--- src/rtl/dma_pkg.sv ---
// Shared defaults, channel state encoding and descriptor layout for the
// multi-channel DMA engine.
package dma_pkg;

  localparam int DMA_DW  = 7;
  localparam int DMA_AW  = 3;
  localparam int DMA_NCH = 2;
  localparam int DMA_LW  = 3;

  typedef enum logic {
    CH_IDLE   = 1'b0,
    CH_ACTIVE = 1'b1
  } ch_state_e;

  typedef struct packed {
    logic [DMA_AW-1:0] src;
    logic [DMA_AW-1:0] dst;
    logic [DMA_LW-1:0] len;
    logic              fix_src;
  } desc_t;

  // Power-up memory image: a short ASCII-like ramp in the first four words.
  function automatic logic [7:0] mem_init_val(input int idx);
    logic [7:0] v;
    if (idx < 4) begin
      v = 8'h61 + 8'(idx);
    end else begin
      v = 8'h00;
    end
    return v;
  endfunction

endpackage

--- src/rtl/dma_multi_rr_arbiter.sv ---
// Round-robin arbiter: picks the first requester after the last-granted
// index; the pointer only moves when the caller says the grant was used.
module rr_arbiter #(
  parameter  int N  = 2,
  localparam int IW = (N > 1) ? $clog2(N) : 1
) (
  input  logic         clk,
  input  logic         rst,
  input  logic [N-1:0] i_req,
  input  logic         i_adv,
  output logic [N-1:0] o_grant,
  output logic [IW-1:0] o_idx,
  output logic         o_valid
);

  logic [IW-1:0] r_last;

  // Search downwards so the nearest requester after r_last is assigned last and wins.
  always_comb begin
    o_grant = '0;
    o_idx   = '0;
    o_valid = 1'b0;
    for (int k = N; k >= 1; k--) begin
      if (i_req[IW'((int'(r_last) + k) % N)]) begin
        o_grant = '0;
        o_grant[IW'((int'(r_last) + k) % N)] = 1'b1;
        o_idx   = IW'((int'(r_last) + k) % N);
        o_valid = 1'b1;
      end else begin
        o_valid = o_valid;
      end
    end
  end

  // Last-granted pointer; reset to N-1 so index 0 has first priority.
  always_ff @(posedge clk or negedge rst) begin
    if (!rst) begin
      r_last <= IW'(N - 1);
    end else if (i_adv && o_valid) begin
      r_last <= o_idx;
    end
  end

endmodule

--- src/rtl/dma_multi.sv ---
// Multi-channel memory-to-memory DMA over an internal register-array memory;
// one word per cycle shared round-robin, host writes take priority.
module dma_multi
  import dma_pkg::*;
#(
  parameter  int DW    = DMA_DW,
  parameter  int AW    = DMA_AW,
  parameter  int NCH   = DMA_NCH,
  parameter  int LW    = DMA_LW,
  localparam int CW    = $clog2(NCH),
  localparam int DEPTH = 2 ** AW
) (
  input  logic           clk,
  input  logic           rst,
  input  logic           i_req_valid,
  output logic           o_req_ready,
  input  logic [CW-1:0]  i_req_ch,
  input  logic [AW-1:0]  i_req_src,
  input  logic [AW-1:0]  i_req_dst,
  input  logic [LW-1:0]  i_req_len,
  input  logic           i_req_fix_src,
  input  logic [NCH-1:0] i_abort,
  input  logic           i_wr_en,
  input  logic [AW-1:0]  i_wr_addr,
  input  logic [DW-1:0]  i_wr_data,
  output logic [NCH-1:0] o_busy,
  output logic [NCH-1:0] o_done,
  output logic [DW-1:0]  o_data_out,
  output logic [CW-1:0]  o_grant_ch
);

  ch_state_e      r_state     [NCH];
  ch_state_e      w_state_nxt [NCH];
  desc_t          r_desc      [NCH];
  desc_t          w_desc_nxt  [NCH];
  logic [DW-1:0]  r_mem       [DEPTH];

  logic [NCH-1:0] w_active;
  logic [NCH-1:0] w_gnt_oh;
  logic [NCH-1:0] w_done_nxt;
  logic [NCH-1:0] r_done;
  logic [CW-1:0]  w_gidx;
  logic           w_gvalid;
  logic           w_xfer;
  logic           w_commit;
  logic [AW-1:0]  w_src;
  logic [AW-1:0]  w_dst;
  logic [DW-1:0]  w_word;
  logic [DW-1:0]  r_data_out;
  logic [CW-1:0]  r_grant_ch;

  // Active-channel vector feeds both the arbiter and the busy outputs.
  always_comb begin
    w_active = '0;
    for (int i = 0; i < NCH; i++) begin
      w_active[i] = (r_state[i] == CH_ACTIVE);
    end
  end

  rr_arbiter #(.N(NCH)) u_arb (
    .clk     (clk),
    .rst     (rst),
    .i_req   (w_active),
    .i_adv   (w_xfer),
    .o_grant (w_gnt_oh),
    .o_idx   (w_gidx),
    .o_valid (w_gvalid)
  );

  // The pointer advances on any transfer slot; an abort only cancels the data movement.
  assign w_xfer   = w_gvalid & ~i_wr_en;
  assign w_commit = w_xfer & ~i_abort[w_gidx];
  assign w_src    = r_desc[w_gidx].src;
  assign w_dst    = r_desc[w_gidx].dst;
  assign w_word   = r_mem[w_src];

  // Per-channel next state: accept when idle, otherwise abort or advance on a committed grant.
  always_comb begin
    for (int i = 0; i < NCH; i++) begin
      w_state_nxt[i] = r_state[i];
      w_desc_nxt[i]  = r_desc[i];
      w_done_nxt[i]  = 1'b0;
      case (r_state[i])
        CH_IDLE: begin
          if (i_req_valid && (i_req_ch == CW'(i))) begin
            w_desc_nxt[i] = '{src: i_req_src, dst: i_req_dst,
                              len: i_req_len, fix_src: i_req_fix_src};
            if (i_req_len != LW'(0)) begin
              w_state_nxt[i] = CH_ACTIVE;
            end else begin
              w_done_nxt[i] = 1'b1;
            end
          end else begin
            w_state_nxt[i] = CH_IDLE;
          end
        end
        CH_ACTIVE: begin
          if (i_abort[i]) begin
            w_state_nxt[i] = CH_IDLE;
          end else if (w_commit && w_gnt_oh[i]) begin
            w_desc_nxt[i].dst = r_desc[i].dst + AW'(1);
            w_desc_nxt[i].src = r_desc[i].fix_src ? r_desc[i].src : r_desc[i].src + AW'(1);
            w_desc_nxt[i].len = r_desc[i].len - LW'(1);
            if (r_desc[i].len == LW'(1)) begin
              w_state_nxt[i] = CH_IDLE;
              w_done_nxt[i]  = 1'b1;
            end else begin
              w_state_nxt[i] = CH_ACTIVE;
            end
          end else begin
            w_state_nxt[i] = CH_ACTIVE;
          end
        end
        default: begin
          w_state_nxt[i] = CH_IDLE;
        end
      endcase
    end
  end

  // Channel state and descriptor registers.
  always_ff @(posedge clk or negedge rst) begin
    if (!rst) begin
      for (int i = 0; i < NCH; i++) begin
        r_state[i] <= CH_IDLE;
        r_desc[i]  <= '0;
      end
    end else begin
      for (int i = 0; i < NCH; i++) begin
        r_state[i] <= w_state_nxt[i];
        r_desc[i]  <= w_desc_nxt[i];
      end
    end
  end

  // Memory array: host write wins, otherwise the committed DMA word lands.
  always_ff @(posedge clk or negedge rst) begin
    if (!rst) begin
      for (int i = 0; i < DEPTH; i++) begin
        r_mem[i] <= DW'(mem_init_val(i));
      end
    end else if (i_wr_en) begin
      r_mem[i_wr_addr] <= i_wr_data;
    end else if (w_commit) begin
      r_mem[w_dst] <= w_word;
    end
  end

  // Registered status outputs.
  always_ff @(posedge clk or negedge rst) begin
    if (!rst) begin
      r_done     <= '0;
      r_data_out <= '0;
      r_grant_ch <= '0;
    end else begin
      r_done <= w_done_nxt;
      if (w_commit) begin
        r_data_out <= w_word;
        r_grant_ch <= w_gidx;
      end
    end
  end

  assign o_busy      = w_active;
  assign o_done      = r_done;
  assign o_data_out  = r_data_out;
  assign o_grant_ch  = r_grant_ch;
  assign o_req_ready = ~w_active[i_req_ch];

endmodule

--- config.mk ---
export PLATFORM = ihp-sg13g2
export DESIGN_NAME = dma_multi
export DESIGN_NICKNAME = d
export VERILOG_FILES = /design/src/rtl/dma_pkg.sv /design/src/rtl/dma_multi_rr_arbiter.sv /design/src/rtl/dma_multi.sv
export SDC_FILE = /design/constraint.sdc
export NUM_CORES = 1
export LEC_CHECK = 0
export BUFFER_PORTS_ARGS = -buffer_cell sg13g2_buf_4
export CORE_ASPECT_RATIO = 1.5
export CORE_UTILIZATION = 40
export CTS_BUF_LIST = sg13g2_buf_16
export DETAILED_ROUTE_END_ITERATION = 10
export SETUP_SLACK_MARGIN = 0.5
export SLEW_MARGIN = 30
export SYNTH_ARGS = -nofsm -noshare
export SYNTH_HDL_FRONTEND = slang
export SYNTH_HIERARCHICAL = 1
export SYNTH_SLANG_ARGS = --single-unit
--- constraint.sdc ---
create_clock -name clk -period 2.05 [get_ports clk]
set_clock_uncertainty 0.15 [all_clocks]
set_input_delay 0.205 -clock clk [delete_from_list [all_inputs] [get_ports clk]]
set_output_delay 0.205 -clock clk [all_outputs]
set_load 0.005 [all_outputs]
==> results of run 1 <==
[stage by stage]
| stage | hold WS (ns) | power, mW | cells | utilization (%) |
|---|---|---|---|---|
| final | 0.0255 | 7.60 | 848 | 52.5 |
| after global routing | 0.000380 | 7.92 | 848 | 52.5 |
| after CTS | 0.00286 | 7.31 | 800 | 49.7 |
| after detailed placement | 0.128 | 5.20 | 742 | 43.6 |
| after global placement | 0.128 | 5.13 | 742 | 43.6 |
| after floorplan | 0.119 | 4.54 | 686 | - |
[routing by layer]
| metal | wire, µm | up-vias | part of all wire, % |
|---|---|---|---|
| Metal1 | - | 2817 | - |
| Metal2 | 13200 | 2890 | 47 |
| Metal3 | 10300 | 471 | 37 |
| Metal4 | 4340 | 12 | 16 |
| Metal5 | 40 | - | 0.14 |
[tightest hold or removal path, cell delays in order]
cell and delay [ns]:
buf_4 0.06, nand2_1 0.04, a22oi_1 0.04
[kinds of logic (layout without fill, tap and decap cells)]
logic type      count (synthesis)  count (layout)
simple gates                  266             266
compound gates                199             199
buf+inv                       115             277
flops                          89              89
mux                            15              15
other cells                     1               1
xor+xnor                        1               1
[cell type report]
type	instances	area [µm²]
clock inverters	7	38.1
fillers	1372	11600
inverters	59	330
tie cells	1	7.26
repair buffers	194	2220
clock buffers	17	771
flip-flops and latches	89	4360
multi-input cells	481	5030
[cell usage in the layout, fill, tap and decap left out, types with 2 or more instances in the layout]
master	n
buf_1	95
dfrbpq_1	88
nor2_1	73
o21ai_1	73
inv_1	63
a221oi_1	56
buf_4	47
nor3_1	31
nand2_1	27
a22oi_1	25
a21oi_1	25
nand2b_1	24
buf_2	22
nand3_1	20
buf_16	18
buf_8	18
nor2b_1	15
nor2_2	13
a21o_1	12
mux2_1	11
nor3_2	11
nor2b_2	11
dlygate4sd3_1	11
or2_1	7
a21oi_2	6
mux2_2	4
nor4_1	4
and2_1	4
nand3b_1	4
and2_2	4
nand4_1	4
nand2b_2	3
nor4_2	3
nand2_2	3
and3_1	2
inv_2	2
a21o_2	2
[power groups by stage]
stage | registers [mW] | logic, mW | clock network, mW
2_1_floorplan | 3.20 | 1.34 | 0
3_3_place_gp | 3.33 | 1.79 | 0
3_5_place_dp | 3.34 | 1.86 | 0
4_1_cts | 3.33 | 2.20 | 1.78
5_1_grt | 3.39 | 2.67 | 1.86
6_report | 3.34 | 2.50 | 1.76
[worst min path at each step]
stage                                          from                   endpoint  slack [ns]  depth (start not counted)
after global placement    o_data_out[1]$_DFFE_PN0P_  o_data_out[1]$_DFFE_PN0P_        0.13                          2
final                                  i_req_src[1]      r_desc[8]$_DFFE_PN0P_        0.03                          3
after CTS                              i_req_src[1]      r_desc[8]$_DFFE_PN0P_       0.003                          3
after detailed placement  o_data_out[6]$_DFFE_PN0P_  o_data_out[6]$_DFFE_PN0P_        0.13                          2
after global routing                    i_req_valid        o_done[1]$_DFF_PN0_      0.0004                          3
after floorplan            u_arb/r_last$_DFFE_PN1P_   u_arb/r_last$_DFFE_PN1P_        0.12                          1
[sequential cells by signal (all words and copies together) (netlist names)]
name          cells
o_busy            2
o_done            2
r_mem            56
u_arb/r_last      1
r_desc           20
o_grant_ch        1
o_data_out        7
[timing repair]
| item | in CTS | in global routing |
|---|---|---|
| hold buffers | 0 | 11 |
| pin swaps | 39 | 35 |
| endpoints found under the setup margin | 73 | 75 |
| resized for setup | 82 | 35 |
| setup buffers | 34 | 37 |
| hold endpoints to repair | 0 | 26 |
==> metrics.md, run 1 <==
| Metric | Value |
|---|---|
| Max Cap Viol | `0` |
| Share of cells above drive strength 1 | `20.0%` |
| Total gr overflow | `0` |
| Kind of cell adding the most delay to the critical path | `compound AO/OA/AOI/OAI gates` |
| Power Internal | `5.43 mW` |
| RR Startpoint | `o_busy[0]$_DFF_PN0_` |
| CTS clk-pin slew, worst paths | `approximately 0.030 ns` |
| Synth top area cells | `dfrbpq_1, a221oi_1, o21ai_1` |
| CTS tree | `done` |
| First-pass iteration count of the detailed router | `5` |
| Total track usage | `9.83%` |
| Status | `finished, violations left` |
| Metal3 GRT Util | `13.0%` |
| Post-synthesis compound-gate area fraction | `22.1%` |
| Synthesized cell area | `9990 µm²` |
| Antenna viol nets, final | `0` |
| Net Sw Power | `around 2.2 mW` |
| Worst r2r path cells | `11` |
| Mux share of post-synthesis cell area | `2.72%` |
| Clk Latency, worst-skew pair | `about 0.23 ns` |
| Post-DP HPWL | `20.8 mm` |
| Vias in the first global route | `5,634` |
| Mapped Nets | `between 700 and 800` |
| Worst-case vdd ir drop | `11.5 mV` |
| Synth cell count leaders | `dfrbpq_1, nor2_1, o21ai_1, inv_1, a221oi_1` |
| CP max-delay cell | `mux2_2` |
| GRT Metal4 Usage | `3.15%` |
| IO Port Bufs | `39` |
| Post-route DRC | `0` |
| Worst hold path class | `input pin to flip-flop` |
| Fin. max-slew vios | `0` |
| Synth Warn # | `4` |
| Seq/Total Area, Yosys | `43.6%` |
| P_leak | `815 nW` |
| Final WS setup | `0.293 ns` |
| # setup viols final | `0` |
| Dpl cell area | `10,600 µm²` |
| Most frequent cell after synthesis | `dfrbpq_1` |
| Sw Share | `28.6%` |
| GRT Max-Usage Layer | `Metal2` |
| Seq pwr share | `44.0%` |
| Post-Syn Area per Cell | `14.6 µm²` |
| Max-fanout violation count | `1` |
| Fmax | `roughly 570 MHz` |
| Clk buf depth | `2` |
| Pwr dens | `596 nW/µm²` |
| Mapped Cells | `686` |
| R2r endpoint | `r_mem[16]$_DFFE_PN0P_` |
| Vias | `6,190` |
| Crit share post-route | `a little under nine tenths` |
| Slew @ Worst Pin | `0.939 ns` |
| WL/cell | `32.9 µm` |
| First-pass GRT wire length | `40.4 mm` |
| Crit-path cells | `and2_2 > buf_8 > mux2_2 > buf_8 > buf_4 > nor2_2 > a221oi_1 > o21ai_1 > a21oi_2 > buf_2 > a221oi_1` |
| Failing checks | `max-fanout violations` |
| Post-route design area | `12,800 µm²` |
| Die area | `37,500 µm²` |
| Critical Path Source | `o_busy[0]$_DFF_PN0_` |
| Pre-CTS WS | `~0.087 ns` |
| Slew Limit Headroom | `62.5%` |
| Ports | `40` |
| Final hold violation count | `0` |
| Htree depth | `4` |
| Site Rows | `50` |
| Routed WL | `27.9 mm` |
| Area growth syn-to-layout | `27.6%` |
| Startpoint Class | `flip-flop` |
| Num CTS Buffers | `17` |
| Simple-Gate Fraction of Synth Area | `22.9%` |
| CP Buf/Inv Count | `4` |
| Worst path max stage delay | `0.23 ns` |
| RSZ-0062 raised after global routing | `yes` |
| Netlist cell types | `35` |
| Via density | `7.30` |
| Tapcells | `0` |
| Post-route minimum period | `1.76 ns` |
| Initial antenna violation count | `0` |
| # diodes | `0` |
| Reg-to-reg setup timing slack | `0.29 ns` |
| CTS Sinks | `89` |
| Setup tns final | `0 ns` |
| Synth area leader | `dfrbpq_1` |
| 1st-iter DRT viols | `529` |
| CP Capture Type | `flip-flop` |
| Die H | `229 µm` |
| Dominant synthesized flop cell | `dfrbpq_1` |
| Arr. time, crit path | `1.69 ns` |
| CP max FO | `5` |
| Core area | `approximately 24,000 µm²` |
| Critical Path End | `r_mem[16]$_DFFE_PN0P_` |
| Area share of the largest cell type after synthesis | `43.6%` |
| Initial Util | `41.1%` |
| GR Util Metal2 | `24.7%` |
| NumNets Final | `870` |
| Routability-driven placement congestion ratio | `0.582` |
| XOR/XNOR Fraction of Synth Area | `less than 1%` |
| Die X | `164 µm` |
| Clock share of power | `between 20% and 30%` |
| Setup CP Type | `flip-flop to flip-flop` |
| Comb power frac | `32.9%` |
| Root Driver | `buf_16` |
| Largest net degree at the start of global routing | `17` |
| Worst Path Required | `1.98 ns` |
| Crit. path cell count | `11` |
| Main combinational cell family by area after synthesis | `simple AND/OR/NAND/NOR gates` |
| Synthesis-stage register bit count | `89` |
(Power assumes the default switching activity.)
==> run 2: changes to the inputs <==
==> constraint.sdc (replaced) <==
create_clock -name clk -period 2.05 [get_ports clk]
set_clock_uncertainty 0.15 [all_clocks]
set_input_delay 0.1025 -clock clk [delete_from_list [all_inputs] [get_ports clk]]
set_output_delay 0.1025 -clock clk [all_outputs]
set_load 0.005 [all_outputs]
==> run 2 against run 1 <==
The flow still finishes with violations (max-fanout violations). Setup slack improved by 0.12 ns. Utilization increased by 0.71 points. Maximum frequency increased by 7.0%. Critical endpoint is now o_data_out[5]$_DFFE_PN0P_.
==> metrics.md, run 2 (same netlist as run 1, synthesis figures left out) <==
| Metric | Value |
|---|---|
| Routed WL | `~28 mm` |
| NumNets Final | `between 800 and 900` |
| Pwr dens | `586 nW/µm²` |
| Slew Limit Headroom | `63.8%` |
| Final hold violation count | `0` |
| First-pass GRT wire length | `approximately 40 mm` |
| Fmax | `609 MHz` |
| Initial Util | `41.1%` |
| Worst hold path class | `input pin to flip-flop` |
| Worst-case vdd ir drop | `11.8 mV` |
| Setup tns final | `0 ns` |
| Critical Path Source | `u_arb/r_last$_DFFE_PN1P_` |
| Final core utilization | `a little over half` |
| Core area | `24,300 µm²` |
| Failing checks | `max-fanout violations` |
| Final Power | `approximately 7.6 mW` |
| Sw Share | `28.3%` |
| Critical Path End | `o_data_out[5]$_DFFE_PN0P_` |
| Tapcells | `0` |
| CP max FO | `7` |
| Clock share of power | `23.1%` |
| Power Internal | `5.43 mW` |
| Initial antenna violation count | `0` |
| Seq pwr share | `between 40% and 50%` |
| Crit share post-route | `80.1%` |
| FILL cells | `1,352` |
| Root Driver | `buf_16` |
| Num CTS Buffers | `17` |
| Commonest cells after routing, fill and taps aside | `buf_1, dfrbpq_1, nor2_1` |
| WL/cell | `between 30 and 40 µm` |
| Fin. max-slew vios | `0` |
| Arr. time, crit path | `about 1.6 ns` |
| Slew @ Worst Pin | `roughly 0.9 ns` |
| Max Cap Viol | `0` |
| Total gr overflow | `0` |
| Reg-to-reg setup timing slack | `0.41 ns` |
| Setup CP Type | `flip-flop to flip-flop` |
| CP Capture Type | `flip-flop` |
| Worst r2r path cells | `12` |
| RSZ-0062 raised after global routing | `yes` |
| Max-fanout violation count | `1` |
| Biggest register | `r_mem` |
| Post-route design area | `12,900 µm²` |
| Post-DP HPWL | `20.6 mm` |
| Dpl cell area | `10,600 µm²` |
| Share of cells above drive strength 1 | `between 20% and 30%` |
| Die X | `164 µm` |
| IO Port Bufs | `39` |
| Status | `finished, violations left` |
| Net Sw Power | `2.14 mW` |
| R2r endpoint | `o_data_out[5]$_DFFE_PN0P_` |
| RR Startpoint | `u_arb/r_last$_DFFE_PN1P_` |
| Largest register FFs | `56` |
| Antenna viol nets, final | `0` |
| Clk Latency, worst-skew pair | `0.22 ns` |
| First-pass iteration count of the detailed router | `5` |
| Commonest non-fill, non-tap cell in the layout | `buf_1` |
| CTS Sinks | `89` |
| Vias | `6,134` |
| Vias in the first global route | `5,790` |
| CTS clk-pin slew, worst paths | `0.02 ns` |
| # diodes | `0` |
| Clk buf depth | `2` |
| 1st-iter DRT viols | `520` |
| Area growth syn-to-layout | `29.4%` |
| Ports | `40` |
| Post-route DRC | `0` |
| Routability-driven placement congestion ratio | `about 0.6` |
| Startpoint Class | `flip-flop` |
| Post-route minimum period | `1.64 ns` |
| Worst Path Required | `2.00 ns` |
| CTS tree | `done` |
| Largest net degree at the start of global routing | `17` |
| Site Rows | `50` |
| Die H | `229 µm` |
| P_leak | `808 nW` |
| Comb power frac | `32.6%` |
| Via density | `7.12` |
| Htree depth | `4` |
| # setup viols final | `0` |
| Total track usage | `between 9 and 10%` |
| Die area | `37,500 µm²` |
-- run 2: cell types whose count changed in the layout (fill, tap and decap cells not counted), moves of 2 or more --
cell,change
buf_8,-4
a21oi_1,-3
dfrbpq_2,+2
dlygate4sd3_1,+11
a21oi_2,+3
nor2_2,-2
buf_2,+11
dfrbpq_1,-2
nor2_1,+2
buf_1,-4
-- run 2: power by group through the flow --
stage | Clock [mW] | Sequential, mW | Combinational, mW
2_1_floorplan | 0 | 3.20 | 1.34
6_report | 1.75 | 3.35 | 2.47
3_5_place_dp | 0 | 3.35 | 1.83
5_1_grt | 1.84 | 3.40 | 2.65
3_3_place_gp | 0 | 3.34 | 1.79
4_1_cts | 1.77 | 3.34 | 2.20
-- run 2: what timing repair did --
| action | CTS | global route |
|---|---|---|
| gates cloned | 0 | 0 |
| setup endpoints to repair | 73 | 71 |
| hold endpoints to repair | 59 | 0 |
| pin swaps | 27 | 52 |
| gates resized for setup | 84 | 44 |
| hold buffers | 22 | 0 |
| setup buffers | 42 | 30 |
-- run 2: stage by stage --
stage                     setup slack [ns]  hold slack (ns)  std cells
final                                0.408           0.0399        861
after global routing                 0.345           0.0245        861
after CTS                            0.461          0.00286        831
after detailed placement             0.118            0.131        743
after global placement               0.212            0.128        743
after floorplan                      0.508           0.0495        686
-- run 2: worst min-delay path by stage --
stage | startpoint | to | depth (start not counted)
final | i_wr_en | r_mem[7]$_DFFE_PN0P_ | 4
after global routing | i_wr_en | r_mem[7]$_DFFE_PN0P_ | 4
after CTS | i_wr_addr[0] | r_mem[28]$_DFFE_PN0P_ | 4
after detailed placement | o_data_out[5]$_DFFE_PN0P_ | o_data_out[5]$_DFFE_PN0P_ | 2
after global placement | o_data_out[5]$_DFFE_PN0P_ | o_data_out[5]$_DFFE_PN0P_ | 2
after floorplan | rst | o_busy[0]$_DFF_PN0_ | 0
-- run 2: layer usage --
metal   global-route usage, %  wire length, µm  share of wire [%]
Metal5                      0               48               0.17
Metal3                   13.0            10100                 36
Metal2                   26.0            13300                 48
Metal4                   2.60             4350                 16
-- run 2: cell type report --
| type | instances | area (µm²) | area share [%] |
|---|---|---|---|
| multi-input cells | 481 | 5050 | 39.1 |
| flip-flops and latches | 89 | 4370 | 33.8 |
| repair buffers | 207 | 2360 | 18.3 |
| clock buffers | 17 | 771 | 5.96 |
| inverters | 59 | 334 | 2.58 |
| clock inverters | 7 | 38.1 | 0.295 |
| tie cells | 1 | 7.26 | 0.0561 |
-- run 2: worst max-delay path, cell delays in order (launching register included) --
cell and delay (ns):
dfrbpq_2 0.18, and2_2 0.10, buf_8 0.10, buf_16 0.08, buf_8 0.07, nand2b_1 0.11
buf_2 0.10, o21ai_1 0.09, o21ai_1 0.09, nor3_2 0.15, a21o_2 0.16, buf_8 0.10
o21ai_1 0.05
